File: src/rtl/rob_ctrl_pkg.sv
// Shared reorder-buffer sizing constants and tag type for issue, RS and ROB data array.
package rob_ctrl_pkg;
  localparam int unsigned ROB_DEPTH = 32;
  localparam int unsigned ROB_TAG_W = $clog2(ROB_DEPTH);
  typedef logic [ROB_TAG_W-1:0] rob_tag_t;
endpackage

File: src/rtl/rob_ptr_counter.sv
// Wrapping ROB pointer with increment and synchronous clear; used for head and tail.
module rob_ptr_counter #(
  parameter int unsigned W = 5
) (
  input  logic         clk,
  input  logic         rst_n,
  input  logic         inc,
  input  logic         clr,
  output logic [W-1:0] ptr
);
  always_ff @(posedge clk or negedge rst_n) begin
    if (!rst_n)   ptr <= '0;
    else if (clr) ptr <= '0;
    else if (inc) ptr <= ptr + 1'b1;
  end
endmodule

File: src/rtl/rob_ctrl.sv
// ROB allocation / in-order retirement controller with mispredict flush.
// Optional ROB_CDB_BYPASS_EN: CDB writeback to the head entry may retire in the same cycle.
module rob_ctrl
  import rob_ctrl_pkg::*;
#(
  parameter int unsigned DEPTH = ROB_DEPTH,
  parameter int unsigned TAG_W = ROB_TAG_W
) (
  input  logic             clk_in,
  input  logic             rst_in,
  input  logic             rdy_in,
  input  logic             alloc_req_in,
  output logic             alloc_ack_out,
  output logic [TAG_W-1:0] alloc_tag_out,
  input  logic             cdb_valid_in,
  input  logic [TAG_W-1:0] cdb_tag_in,
  input  logic             cdb_mispredict_in,
  output logic             commit_valid_out,
  output logic [TAG_W-1:0] commit_tag_out,
  input  logic             commit_ready_in,
  output logic             flush_out,
  output logic             full_out,
  output logic             empty_out,
  output logic [TAG_W:0]   count_out
);
  localparam logic [TAG_W:0] FULL_CNT = (TAG_W+1)'(DEPTH);

  logic [TAG_W-1:0] head, tail;
  logic [TAG_W:0]   count;
  logic [DEPTH-1:0] valid, ready, mispred;
  logic             full, empty, commit_ok, head_mispred;
  logic             retire, flush_commit, ack, wb;

  assign full  = (count == FULL_CNT);
  assign empty = (count == '0);

  always_comb begin
    commit_ok    = valid[head] & ready[head];
    head_mispred = mispred[head];
`ifdef ROB_CDB_BYPASS_EN
    // A writeback landing on the head this cycle stands in for the ready/mispred bits.
    if (valid[head] && cdb_valid_in && (cdb_tag_in == head)) begin
      commit_ok    = 1'b1;
      head_mispred = cdb_mispredict_in;
    end
`endif
  end

  assign retire       = rdy_in & commit_ok & commit_ready_in;
  assign flush_commit = retire & head_mispred;
  assign ack          = rdy_in & alloc_req_in & ~full & ~flush_commit;
  assign wb           = rdy_in & cdb_valid_in & valid[cdb_tag_in] & ~flush_commit;

  rob_ptr_counter #(.W(TAG_W)) u_head (
    .clk(clk_in), .rst_n(rst_in), .inc(retire), .clr(flush_commit), .ptr(head)
  );

  rob_ptr_counter #(.W(TAG_W)) u_tail (
    .clk(clk_in), .rst_n(rst_in), .inc(ack), .clr(flush_commit), .ptr(tail)
  );

  always_ff @(posedge clk_in or negedge rst_in) begin
    if (!rst_in) begin
      valid   <= '0;
      ready   <= '0;
      mispred <= '0;
    end else if (flush_commit) begin
      valid   <= '0;
      ready   <= '0;
      mispred <= '0;
    end else begin
      if (wb) begin
        ready[cdb_tag_in]   <= 1'b1;
        mispred[cdb_tag_in] <= cdb_mispredict_in;
      end
      if (retire) valid[head] <= 1'b0;
      if (ack) begin
        valid[tail]   <= 1'b1;
        ready[tail]   <= 1'b0;
        mispred[tail] <= 1'b0;
      end
    end
  end

  always_ff @(posedge clk_in or negedge rst_in) begin
    if (!rst_in) begin
      count     <= '0;
      flush_out <= 1'b0;
    end else if (rdy_in) begin
      flush_out <= flush_commit;
      if (flush_commit) count <= '0;
      else begin
        case ({ack, retire})
          2'b10:   count <= count + 1'b1;
          2'b01:   count <= count - 1'b1;
          default: count <= count;
        endcase
      end
    end
  end

  assign alloc_ack_out    = ack;
  assign alloc_tag_out    = tail;
  assign commit_valid_out = commit_ok;
  assign commit_tag_out   = head;
  assign full_out         = full;
  assign empty_out        = empty;
  assign count_out        = count;
endmodule

File: config.mk
export PLATFORM = ihp-sg13g2
export DESIGN_NAME = rob_ctrl
export DESIGN_NICKNAME = d
export VERILOG_FILES = /design/src/rtl/rob_ctrl_pkg.sv /design/src/rtl/rob_ptr_counter.sv /design/src/rtl/rob_ctrl.sv
export SDC_FILE = /design/constraint.sdc
export NUM_CORES = 1
export LEC_CHECK = 0
export BUFFER_PORTS_ARGS = -buffer_cell sg13g2_buf_4
export CORE_AREA = 30 30 189 192
export CTS_CLUSTER_DIAMETER = 120
export DETAILED_ROUTE_END_ITERATION = 16
export DIE_AREA = 0 0 219 222
export GPL_ROUTABILITY_DRIVEN = 0
export PLACE_DENSITY = 0.72
export SETUP_SLACK_MARGIN = 0.1
export SYNTH_ARGS = -nofsm -noshare
export SYNTH_HDL_FRONTEND = slang
export SYNTH_SLANG_ARGS = --single-unit
File: constraint.sdc
create_clock -name clk_in -period 1.96 [get_ports clk_in]
set_input_delay 0.098 -clock clk_in [delete_from_list [all_inputs] [get_ports clk_in]]
set_output_delay 0.098 -clock clk_in [all_outputs]
set_load 0.005 [all_outputs]
==> results of run 1 <==
[placed cells by master, fill, tap and decap left out, types with 6 or more instances in the layout]
| cell | n |
|---|---|
| dfrbpq_1 | 110 |
| buf_1 | 104 |
| nand2_1 | 97 |
| inv_1 | 66 |
| o21ai_1 | 63 |
| buf_8 | 62 |
| nand3_1 | 56 |
| a221oi_1 | 48 |
| a21oi_1 | 40 |
| buf_4 | 39 |
| buf_2 | 36 |
| and2_1 | 34 |
| nand3b_1 | 33 |
| or3_1 | 24 |
| mux4_1 | 20 |
| buf_16 | 20 |
| nor2_1 | 19 |
| mux2_1 | 17 |
| nor3_1 | 16 |
| or2_1 | 14 |
| nand4_1 | 12 |
| nor2b_1 | 11 |
| a22oi_1 | 10 |
| mux2_2 | 9 |
| nand2b_1 | 8 |
| and3_1 | 7 |
| nor3_2 | 6 |
| a21o_1 | 6 |
[critical path: cells and delay by family, from the launching register on]
family	cells	cell delay, ns
flip-flops	1	0.19
AND/OR/NAND/NOR	5	0.42
AO/OA/AOI/OAI	1	0.08
multiplexers	1	0.22
buffers and inverters	14	1.11
[power by group through the flow]
stage          sequential (mW)  clock [mW]  combinational (mW)
2_1_floorplan             4.40           0                2.56
3_3_place_gp              4.54           0                3.10
3_5_place_dp              4.58           0                3.18
4_1_cts                   4.56        3.44                3.35
5_1_grt                   4.62        3.58                4.01
6_report                  4.57        3.45                3.77
[per-stage QoR]
stage,cells,power (mW),setup slack [ns],util,TNS [ns]
after CTS,994,11.3,-0.0475,0.641,-0.122
final,1017,11.8,-0.162,0.657,-2.45
after global routing,1017,12.2,-0.268,0.657,-5.96
after detailed placement,911,7.76,-0.0408,0.559,-0.186
after global placement,911,7.64,0.0645,0.559,0
after floorplan,823,6.96,0.306,-,0
[what timing repair did]
item                                   in CTS  in global routing
endpoints found under the hold margin       5                  0
gates resized for setup                    44                 41
setup buffers                              17                 23
hold buffers                                2                  0
pin swaps                                  14                 22
setup endpoints to repair                  60                108
[metal layers]
metal / wire, um / up-vias / part of all wire
Metal4: 2970 / 15 / 0.086
Metal2: 17000 / 3556 / 0.49
Metal5: 107 / - / 0.0031
Metal1: - / 3419 / -
Metal3: 14500 / 502 / 0.42
[flip-flops by register name, summed over array words and instances (netlist names)]
signal,count
valid,32
u_tail.ptr,5
count_out,6
u_head.ptr,5
flush_out,1
ready,32
mispred,32
[final timing paths]
| kind | end | slack [ns] |
|---|---|---|
| setup / recovery | count_out[2]$_DFFE_PN0P_ | -0.16 |
| hold / removal | ready[14]$_DFF_PN0_ | 0.1 |
| setup reg to reg | count_out[2]$_DFFE_PN0P_ | -0.16 |
| hold reg to reg | ready[16]$_DFF_PN0_ | 0.30 |
| max in group asynchronous | mispred[11]$_DFF_PN0_ | 1.39 |
| min in group clk_in | ready[0]$_DFF_PN0_ | 0.12 |
[synthesized netlist by cell type (12+ instances only)]
| master | count |
|---|---|
| a21oi_1 | 42 |
| inv_1 | 51 |
| nand4_1 | 12 |
| nand3b_1 | 33 |
| and2_1 | 34 |
| buf_8 | 15 |
| or2_1 | 15 |
| mux4_1 | 20 |
| a221oi_1 | 48 |
| dfrbpq_1 | 113 |
| buf_4 | 15 |
| mux2_1 | 18 |
| buf_1 | 29 |
| nor3_1 | 20 |
| nand3_1 | 56 |
| nand2_1 | 97 |
| or3_1 | 24 |
| buf_2 | 18 |
| nor2_1 | 21 |
| o21ai_1 | 63 |
[cells by family after synthesis]
family | Yosys count
muxes | 46
xor gates and xnor gates | 5
and+or+nand+nor | 354
DFF | 113
buffers and inverters | 136
AOI/OAI and AO/OA | 169
[area by class of cell]
| type | instances | area (sq um) | area share |
|---|---|---|---|
| sequential | 113 | 5540 | 0.335 |
| timing repair buffer | 214 | 2550 | 0.154 |
| clock buffer | 49 | 1500 | 0.0910 |
| clock inverter | 15 | 81.6 | 0.00494 |
| inverter | 52 | 285 | 0.0172 |
| multi-input combinational | 574 | 6560 | 0.397 |
==> impl_metrics.yaml, run 1 <==
worst_setup_path:
  required_ns: 2.20
  r2r_start: "u_head.ptr[0]$_DFFE_PN0P_"
  worstPathArrival_ns: 2.36
  cpPeakStageDelay_ns: 0.22
  slowest_stage: "mux4_1"
  start_kind: "flip-flop"
  startpoint: "u_head.ptr[0]$_DFFE_PN0P_"
  worstPathMaxFanout: 5
  worstSetupPathType: "flip-flop to flip-flop"
  r2r_cells: 21
  path_common_cell: "buf_1"
  crit_chain: "buf_8 > mux4_1 > or2_1 > nand4_1 > buf_2 > buf_1 > buf_1 > buf_1 > buf_1 > buf_1 > buf_2 > buf_2 > buf_1 > buf_2 > nand3_1 > buf_2 > buf_1 > buf_1 > nor3_1 > o21ai_1 > nand4_1"
  end_kind: "flip-flop"
synth:
  ys_warn_count: 1
  synth_comb_area_leader: "simple AND/OR/NAND/NOR gates"
  netlist_area_sq_um: 13600
  yosys_register_bits: 113
  synth_compound_area_frac: 0.135
  synth_top_area_share: 0.407
  synth-xor-area-share: 0.00534
  postSynthCellCount: 823
  avgSynthCellArea_sq_um: 16.5
  syn_nets: 835
  yosysUniqueCellTypes: 39
  ys_seq_area_frac: 0.407
  muxShareOfSynthArea: 0.0919
  synth_top_area_cell: "dfrbpq_1"
  synth_area_leaders: "dfrbpq_1 (41%), mux4_1 (5.6%), nand2_1 (5.2%), a221oi_1 (5.1%), o21ai_1 (4.2%)"
  synth-main-ff-cell: "dfrbpq_1"
  synthSimpleGateAreaFrac: 0.246
clocking:
  clk_latency_ns: 0.37
  htreeDepth: 5
  numCtsBuffers: 49
  cts_tree: "built"
  cts_root_buf: "buf_8"
  cts_sinks: 113
  clkTransAtPathRegs_ns: 0.02
  cts_buffer_depth: 3
floorplanning:
  initial_core_util: 0.540
  core-area_sq_um: 25100
  rows: 42
  well_tap_count: 0
  die_h_um: 222
  die_area_sq_um: 48600
  io_pins: 33
  die_x_um: 219
drt:
  drt_iter0_drc: 676
  post-route-drc-count: 0
  post_drt_via_cell_ratio: 7.37
  dr.pass1.iters: 5
  num_vias: 7492
  ant_nets: 0
  wl_um: 34500
  wl_per_cell_um: 33.9
layout:
  drive_above_1_share: 0.188
  num_antenna_cells: 0
  nNetsFinal: 1016
  final_area_sq_um: 16500
  area_growth_pct: 21.6
  fill_cells: 1167
global_route:
  grt.overflow.total: 0
  metal2_usage: 0.233
  grt_pass1_vias: 7107
  grt_pass1_wl_um: 51400
  busiest_layer: "Metal2"
  grt_usage: 0.0916
  grt_start_max_net_pins: 17
  grt_use_metal4: 0.00772
  antenna_found_initial: 0
  grtUsagemetal3: 0.138
pwr:
  p_comb_frac: 0.320
  irDropWorstVdd_mv: 20.9
  pwr-share-clk: 0.293
  p_leak_nw: 683
  p_sw_frac: 0.281
  power_frac_seq: 0.388
  power_switching_mw: 3.31
  power_density_nw_per_um2: 714
  intPower_mw: 8.49
place:
  place_area_sq_um: 14100
  dp_hpwl_um: 24900
  port-buffer-count: 32
timing:
  period_minus_slack_ns: 2.12
  whs_ns: 0.0960
  max_freq_ghz: 0.471
  worst_slew_pin_slew_ns: 0.568
  setup-violations-final: 32
  fin_worst_skew_ns: 0.00785
  hold_violations: 0
  rsz0062_at_grt: "yes"
  maxSlewViolCount: 0
  layout_setup_ws_ns: -0.162
  slew_headroom: 0.773
  drv_fanout: 1
  period_share: 1.08
status:
  status: "complete, but fails checks"
  violations: "max-fanout violations, negative setup slack"
flow_run:
  drv_cap: 0
min_path:
  hold_class: "input pin to async pin"
Note: power is estimated with default switching activity, not from simulation.
==> inputs of run 2 (changes only) <==
==> constraint.sdc (replaced) <==
create_clock -name clk_in -period 2.5 [get_ports clk_in]
set_input_delay 0.125 -clock clk_in [delete_from_list [all_inputs] [get_ports clk_in]]
set_output_delay 0.125 -clock clk_in [all_outputs]
set_load 0.005 [all_outputs]
==> run 2 against run 1 <==
The run ends with max-fanout violations unresolved; hold slack improved by 0.066 ns; sequential power is 21% lower; critical path type is now flip-flop to primary output; clock power shrank 22%; largest cell class unchanged; highest routed layer unchanged; flip-flop and latch count is the same; die area did not move; largest power group unchanged; clock skew increased by 0.015 ns.
==> impl_metrics.yaml, run 2 (synthesis results as in run 1) <==
place:
  dp_hpwl_um: 24200
  place_area_sq_um: 13700
  port-buffer-count: 32
drt:
  wl_per_cell_um: 33.4
  wl_um: 32100
  ant_nets: 0
  dr.pass1.iters: 4
  drt_iter0_drc: 612
  num_vias: 7052
  post_drt_via_cell_ratio: 7.33
  post-route-drc-count: 0
worst_setup_path:
  cpPeakStageDelay_ns: 0.27
  path_buf_inv: 5
  worstSetupPathType: "flip-flop to primary output"
  crit_chain: "buf_8 > mux2_1 > a22oi_1 > nand4_1 > a221oi_1 > a221oi_1 > buf_2 > buf_1 > buf_1 > nor2_1 > buf_4"
  r2r_end: "mispred[28]$_DFF_PN0_"
  worstPathMaxFanout: 8
  crit_family: "buffers and inverters"
  slowest_stage: "dfrbpq_2"
  start_kind: "flip-flop"
  r2r_cells: 13
  reg2reg_slack_ns: 0.21
  worstPathArrival_ns: 2.17
  end_kind: "primary output"
  r2r_start: "u_head.ptr[0]$_DFFE_PN0P_"
  required_ns: 2.38
floorplanning:
  io_pins: 33
  well_tap_count: 0
  rows: 42
  die_area_sq_um: 48600
  die_h_um: 222
  die_x_um: 219
  core-area_sq_um: 25100
  initial_core_util: 0.540
timing:
  fin_tns_setup_ns: 0
  setup-violations-final: 0
  period_share: 0.920
  rsz0062_at_grt: "no"
  drv_fanout: 1
  fin_worst_skew_ns: 0.0227
  period_minus_slack_ns: 2.30
  maxSlewViolCount: 0
  slew_headroom: 0.730
  worst_slew_pin_slew_ns: 0.677
  max_freq_ghz: 0.435
  hold_violations: 0
layout:
  layout_common_cells: "dfrbpq_1 (109), buf_1 (104), nand2_1 (97)"
  area_growth_pct: 13.7
  drive_above_1_share: 0.134
  final_area_sq_um: 15400
  num_antenna_cells: 0
  reg_top3: "mispred: 32 flops, ready: 32 flops, valid: 32 flops"
  multiInputGateArea_sq_um: 6510
  final_common_cell: "dfrbpq_1"
  nNetsFinal: 961
  seq_area_sq_um: 5540
  fill_cells: 1265
global_route:
  grt_usage: 0.0876
  busiest_layer: "Metal2"
  antenna_found_initial: 0
  grt_pass1_vias: 6871
  grtUsagemetal3: 0.137
  metal2_usage: 0.219
  grt.overflow.total: 0
  grt_pass1_wl_um: 48900
  grt_start_max_net_pins: 17
  grt_use_metal4: 0.00427
status:
  violations: "max-fanout violations"
  status: "complete, but fails checks"
clocking:
  numCtsBuffers: 49
  clk_latency_ns: 0.38
  cts_tree: "built"
  cts_sinks: 113
  cts_root_buf: "buf_8"
  htreeDepth: 5
  clkTransAtPathRegs_ns: 0.03
  cts_buffer_depth: 3
min_path:
  worstHoldStart: "cdb_tag_in[2]"
  hold_class: "input pin to flip-flop"
  holdPathEnd: "ready[1]$_DFF_PN0_"
  min_path_cells: 4
pwr:
  power_density_nw_per_um2: 567
  irDropWorstVdd_mv: 11.8
  p_leak_nw: 717
  fin_total_pwr_mw: 8.75
flow_run:
  drv_cap: 0
## run 2: what timing repair did
item	in CTS	in global routing
cloned	0	0
setup buffers	3	3
pin swaps	2	3
hold buffers	3	0
hold endpoints to repair	7	0
endpoints found under the setup margin	1	42
gates resized for setup	4	16
## run 2: stage by stage
step	hold slack, ns	worst slack [ns]	instances	util
after floorplan	0.222	0.846	823	-
after CTS	0.145	0.116	959	0.611
after global placement	0.291	0.221	889	0.544
after global routing	0.142	0.104	962	0.614
after detailed placement	0.299	0.187	889	0.544
final	0.162	0.201	962	0.614
## run 2: per-layer routing
| metal | vias to the layer above | wire, um |
|---|---|---|
| Metal5 | - | 29 |
| Metal4 | 6 | 2400 |
| Metal3 | 409 | 14200 |
| Metal2 | 3321 | 15500 |
| Metal1 | 3316 | - |
## run 2: worst min-delay path, cell delays in order
cell	delay, ns
buf_4	0.07
nor3_1	0.10
nand3_1	0.09
a221oi_1	0.08
## run 2: worst max-delay path by stage
stage	startpoint	to	slack, ns	depth (start not counted)
after floorplan	u_head.ptr[0]$_DFFE_PN0P_	mispred[1]$_DFF_PN0_	0.85	12
after global placement	u_head.ptr[2]$_DFFE_PN0P_	mispred[17]$_DFF_PN0_	0.22	11
after detailed placement	u_head.ptr[2]$_DFFE_PN0P_	mispred[17]$_DFF_PN0_	0.19	11
after CTS	u_head.ptr[1]$_DFFE_PN0P_	alloc_ack_out	0.12	11
after global routing	u_head.ptr[1]$_DFFE_PN0P_	alloc_ack_out	0.10	11
final	u_head.ptr[0]$_DFFE_PN0P_	alloc_ack_out	0.20	11
## run 2: layout make-up
| type | instances | area share |
|---|---|---|
| inverter | 52 | 0.0186 |
| clock buffer | 49 | 0.0974 |
| clock inverter | 15 | 0.00529 |
| multi-input combinational | 574 | 0.421 |
| timing repair buffer | 159 | 0.0987 |
| sequential | 113 | 0.359 |
## run 2: power by group
part	total (mW)	switching, mW	internal [mW]
logic	2.45	1.28	1.17
registers	3.61	0.352	3.26
clock network	2.69	0.780	1.91
total	8.75	2.41	6.34
==> inputs of run 3 (changes only) <==
--- a/config.mk
+++ b/config.mk
@@ -5,11 +5,12 @@
 export SDC_FILE = /design/constraint.sdc
 export NUM_CORES = 1
 export LEC_CHECK = 0
+export ABC_AREA = 1
 export BUFFER_PORTS_ARGS = -buffer_cell sg13g2_buf_4
-export CORE_AREA = 30 30 189 192
+export CORE_AREA = 30 30 182 185
 export CTS_CLUSTER_DIAMETER = 120
 export DETAILED_ROUTE_END_ITERATION = 16
-export DIE_AREA = 0 0 219 222
+export DIE_AREA = 0 0 212 215
 export GPL_ROUTABILITY_DRIVEN = 0
 export PLACE_DENSITY = 0.72
 export SETUP_SLACK_MARGIN = 0.1
==> run 3 against run 2 <==
The flow still finishes with violations (max-fanout violations); hold slack got worse by 0.12 ns; via count fell by 5.8%; die area fell by 6.2%; clock-buffer cell count did not move; flip-flop and latch count did not move; sequential share of layout area rose by 2.0 points; register-to-register slack improved by 0.04 ns; routed wire length fell by 7.5%; setup slack improved by 0.049 ns; critical path type is now flip-flop to flip-flop; critical endpoint is now mispred[13]$_DFF_PN0_; largest cell class unchanged; highest routed layer unchanged.
==> impl_metrics.yaml, run 3 <==
timing:
  rsz0062_at_grt: "no"
  maxSlewViolCount: 0
  period_minus_slack_ns: 2.25
  hold_violations: 0
  slew_headroom: 0.839
  layout_setup_ws_ns: 0.250
  worst_slew_pin_slew_ns: 0.403
  period_share: 0.900
  setup-violations-final: 0
  drv_fanout: 1
  whs_ns: 0.0453
  fin_worst_skew_ns: 0.0115
  fin_tns_setup_ns: 0
  max_freq_ghz: 0.445
drt:
  ant_nets: 0
  post_drt_via_cell_ratio: 6.33
  dr.pass1.iters: 4
  wl_per_cell_um: 28.3
  post-route-drc-count: 0
  drt_iter0_drc: 542
  num_vias: 6645
  wl_um: 29700
floorplanning:
  core-area_sq_um: 22900
  die_h_um: 215
  die_x_um: 212
  initial_core_util: 0.542
  die_area_sq_um: 45600
  rows: 40
  well_tap_count: 0
  io_pins: 33
global_route:
  grt_pass1_wl_um: 45100
  grt_usage: 0.0879
  grt.overflow.total: 0
  grt_use_metal4: 0.00692
  grt_start_max_net_pins: 17
  grtUsagemetal3: 0.136
  busiest_layer: "Metal2"
  metal2_usage: 0.219
  antenna_found_initial: 0
  grt_pass1_vias: 6475
synth:
  ys_warn_count: 1
  syn_nets: 919
  netlist_area_sq_um: 12400
  yosysUniqueCellTypes: 32
  yosys_register_bits: 113
  ys_seq_area_frac: 0.445
  synth-main-ff-cell: "dfrbpq_1"
  synth_area_leaders: "dfrbpq_1 (45%), nand2_1 (10%), a21oi_1 (7.5%), nor2_1 (5.5%), inv_1 (4.6%)"
  synth.most_common_cell: "nand2_1"
  avgSynthCellArea_sq_um: 13.7
  synth_top_area_share: 0.445
  synth_top_area_cell: "dfrbpq_1"
  postSynthCellCount: 907
  yosys-top-cells-count: "nand2_1 (175), dfrbpq_1 (113), inv_1 (104)"
clocking:
  cts_buffer_depth: 3
  numCtsBuffers: 49
  cts_root_buf: "buf_8"
  clk_latency_ns: 0.37
  cts_sinks: 113
  cts_tree: "built"
  clkTransAtPathRegs_ns: 0.02
  htreeDepth: 5
layout:
  final_common_cell: "nand2_1"
  nNetsFinal: 1048
  final_area_sq_um: 14600
  reg_top3: "mispred: 32 flops, ready: 32 flops, valid: 32 flops"
  final_util: 0.637
  drive_above_1_share: 0.207
  area_growth_pct: 17.5
  num_antenna_cells: 0
  instances_no_fill: 1049
  layout_common_cells: "nand2_1 (175), inv_1 (119), dfrbpq_1 (111)"
pwr:
  irDropWorstVdd_mv: 8.04
  power_density_nw_per_um2: 552
  fin_total_pwr_mw: 8.07
  p_leak_nw: 614
place:
  dp.cells: 978
  dp_hpwl_um: 22700
  place_area_sq_um: 12900
  port-buffer-count: 32
  dpl_worst_slack_ns: 0.0846
flow_run:
  drv_cap: 0
worst_setup_path:
  start_kind: "flip-flop"
  reg2reg_slack_ns: 0.25
  startpoint: "u_head.ptr[3]$_DFFE_PN0P_"
  r2r_end: "mispred[13]$_DFF_PN0_"
  worstPathMaxFanout: 8
  worstSetupPathType: "flip-flop to flip-flop"
  required_ns: 2.74
  worstPathArrival_ns: 2.49
  endpoint: "mispred[13]$_DFF_PN0_"
  end_kind: "flip-flop"
  r2r_start: "u_head.ptr[3]$_DFFE_PN0P_"
  r2r_cells: 17
min_path:
  worstHoldStart: "cdb_tag_in[2]"
  hold_class: "input pin to flip-flop"
status:
  status: "complete, but fails checks"
  violations: "max-fanout violations"
run 3: cell count changes after synthesis, moves of 45 or more:
cell / change
a21oi_1: +61
nand2_1: +78
inv_1: +53
a221oi_1: -48
nor2_2: +45
nor2_1: +73
run 3: cell families (layout without fill, tap and decap cells):
| kind of cell | Yosys count | in the layout | synth area share |
|---|---|---|---|
| and+or+nand+nor | 448 | 448 | 0.307 |
| AOI/OAI and AO/OA | 185 | 185 | 0.141 |
| buffers and inverters | 158 | 300 | 0.103 |
| DFF | 113 | 113 | 0.445 |
| xor gates and xnor gates | 3 | 3 | 0.00350 |
run 3: worst min path at each step:
stage                     slack, ns               endpoint  cells past startpoint
after floorplan                0.21  flush_out$_DFFE_PN0P_                      1
after global placement         0.28  flush_out$_DFFE_PN0P_                      2
after detailed placement       0.29  flush_out$_DFFE_PN0P_                      2
after CTS                      0.02    ready[27]$_DFF_PN0_                      4
after global routing           0.04    ready[27]$_DFF_PN0_                      4
final                          0.05    ready[27]$_DFF_PN0_                      4
run 3: what timing repair did:
item | in CTS | in global routing
gates cloned | 0 | 0
pin swaps | 1 | 1
endpoints found under the hold margin | 4 | 0
hold buffers | 2 | 0
setup buffers | 2 | 3
setup endpoints to repair | 5 | 93
resized for setup | 1 | 9
run 3: critical path, cell delays in order (launching register included):
cell      delay (ns)
dfrbpq_1        0.29
inv_2           0.16
nor3_2          0.29
nand2_1         0.12
nand2_1         0.06
nor2_1          0.04
nand2_1         0.05
nand2_2         0.07
nor2b_2         0.10
inv_4           0.06
nor2_2          0.20
buf_1           0.14
nor3_2          0.05
inv_2           0.12
nor2_1          0.09
nor2_1          0.15
o21ai_1         0.07
a21oi_1         0.06
run 3: layer usage:
layer | part of all wire | vias up | wire (um)
Metal5 | 0.00051 | - | 15
Metal4 | 0.080 | 4 | 2360
Metal3 | 0.43 | 319 | 12800
Metal2 | 0.49 | 3061 | 14500
Metal1 | - | 3261 | -
run 3: final cells by class:
class / instances / area [sq um]
clock buffer: 49 / 1500
clock inverter: 15 / 81.6
fill: 1206 / 8320
inverter: 122 / 733
multi-input combinational: 636 / 5630
sequential: 113 / 5540
timing repair buffer: 114 / 1120
run 3: report_power, final:
group | switching [mW] | internal [mW]
Sequential | 0.305 | 3.27
Combinational | 1.09 | 0.727
Clock | 0.766 | 1.91
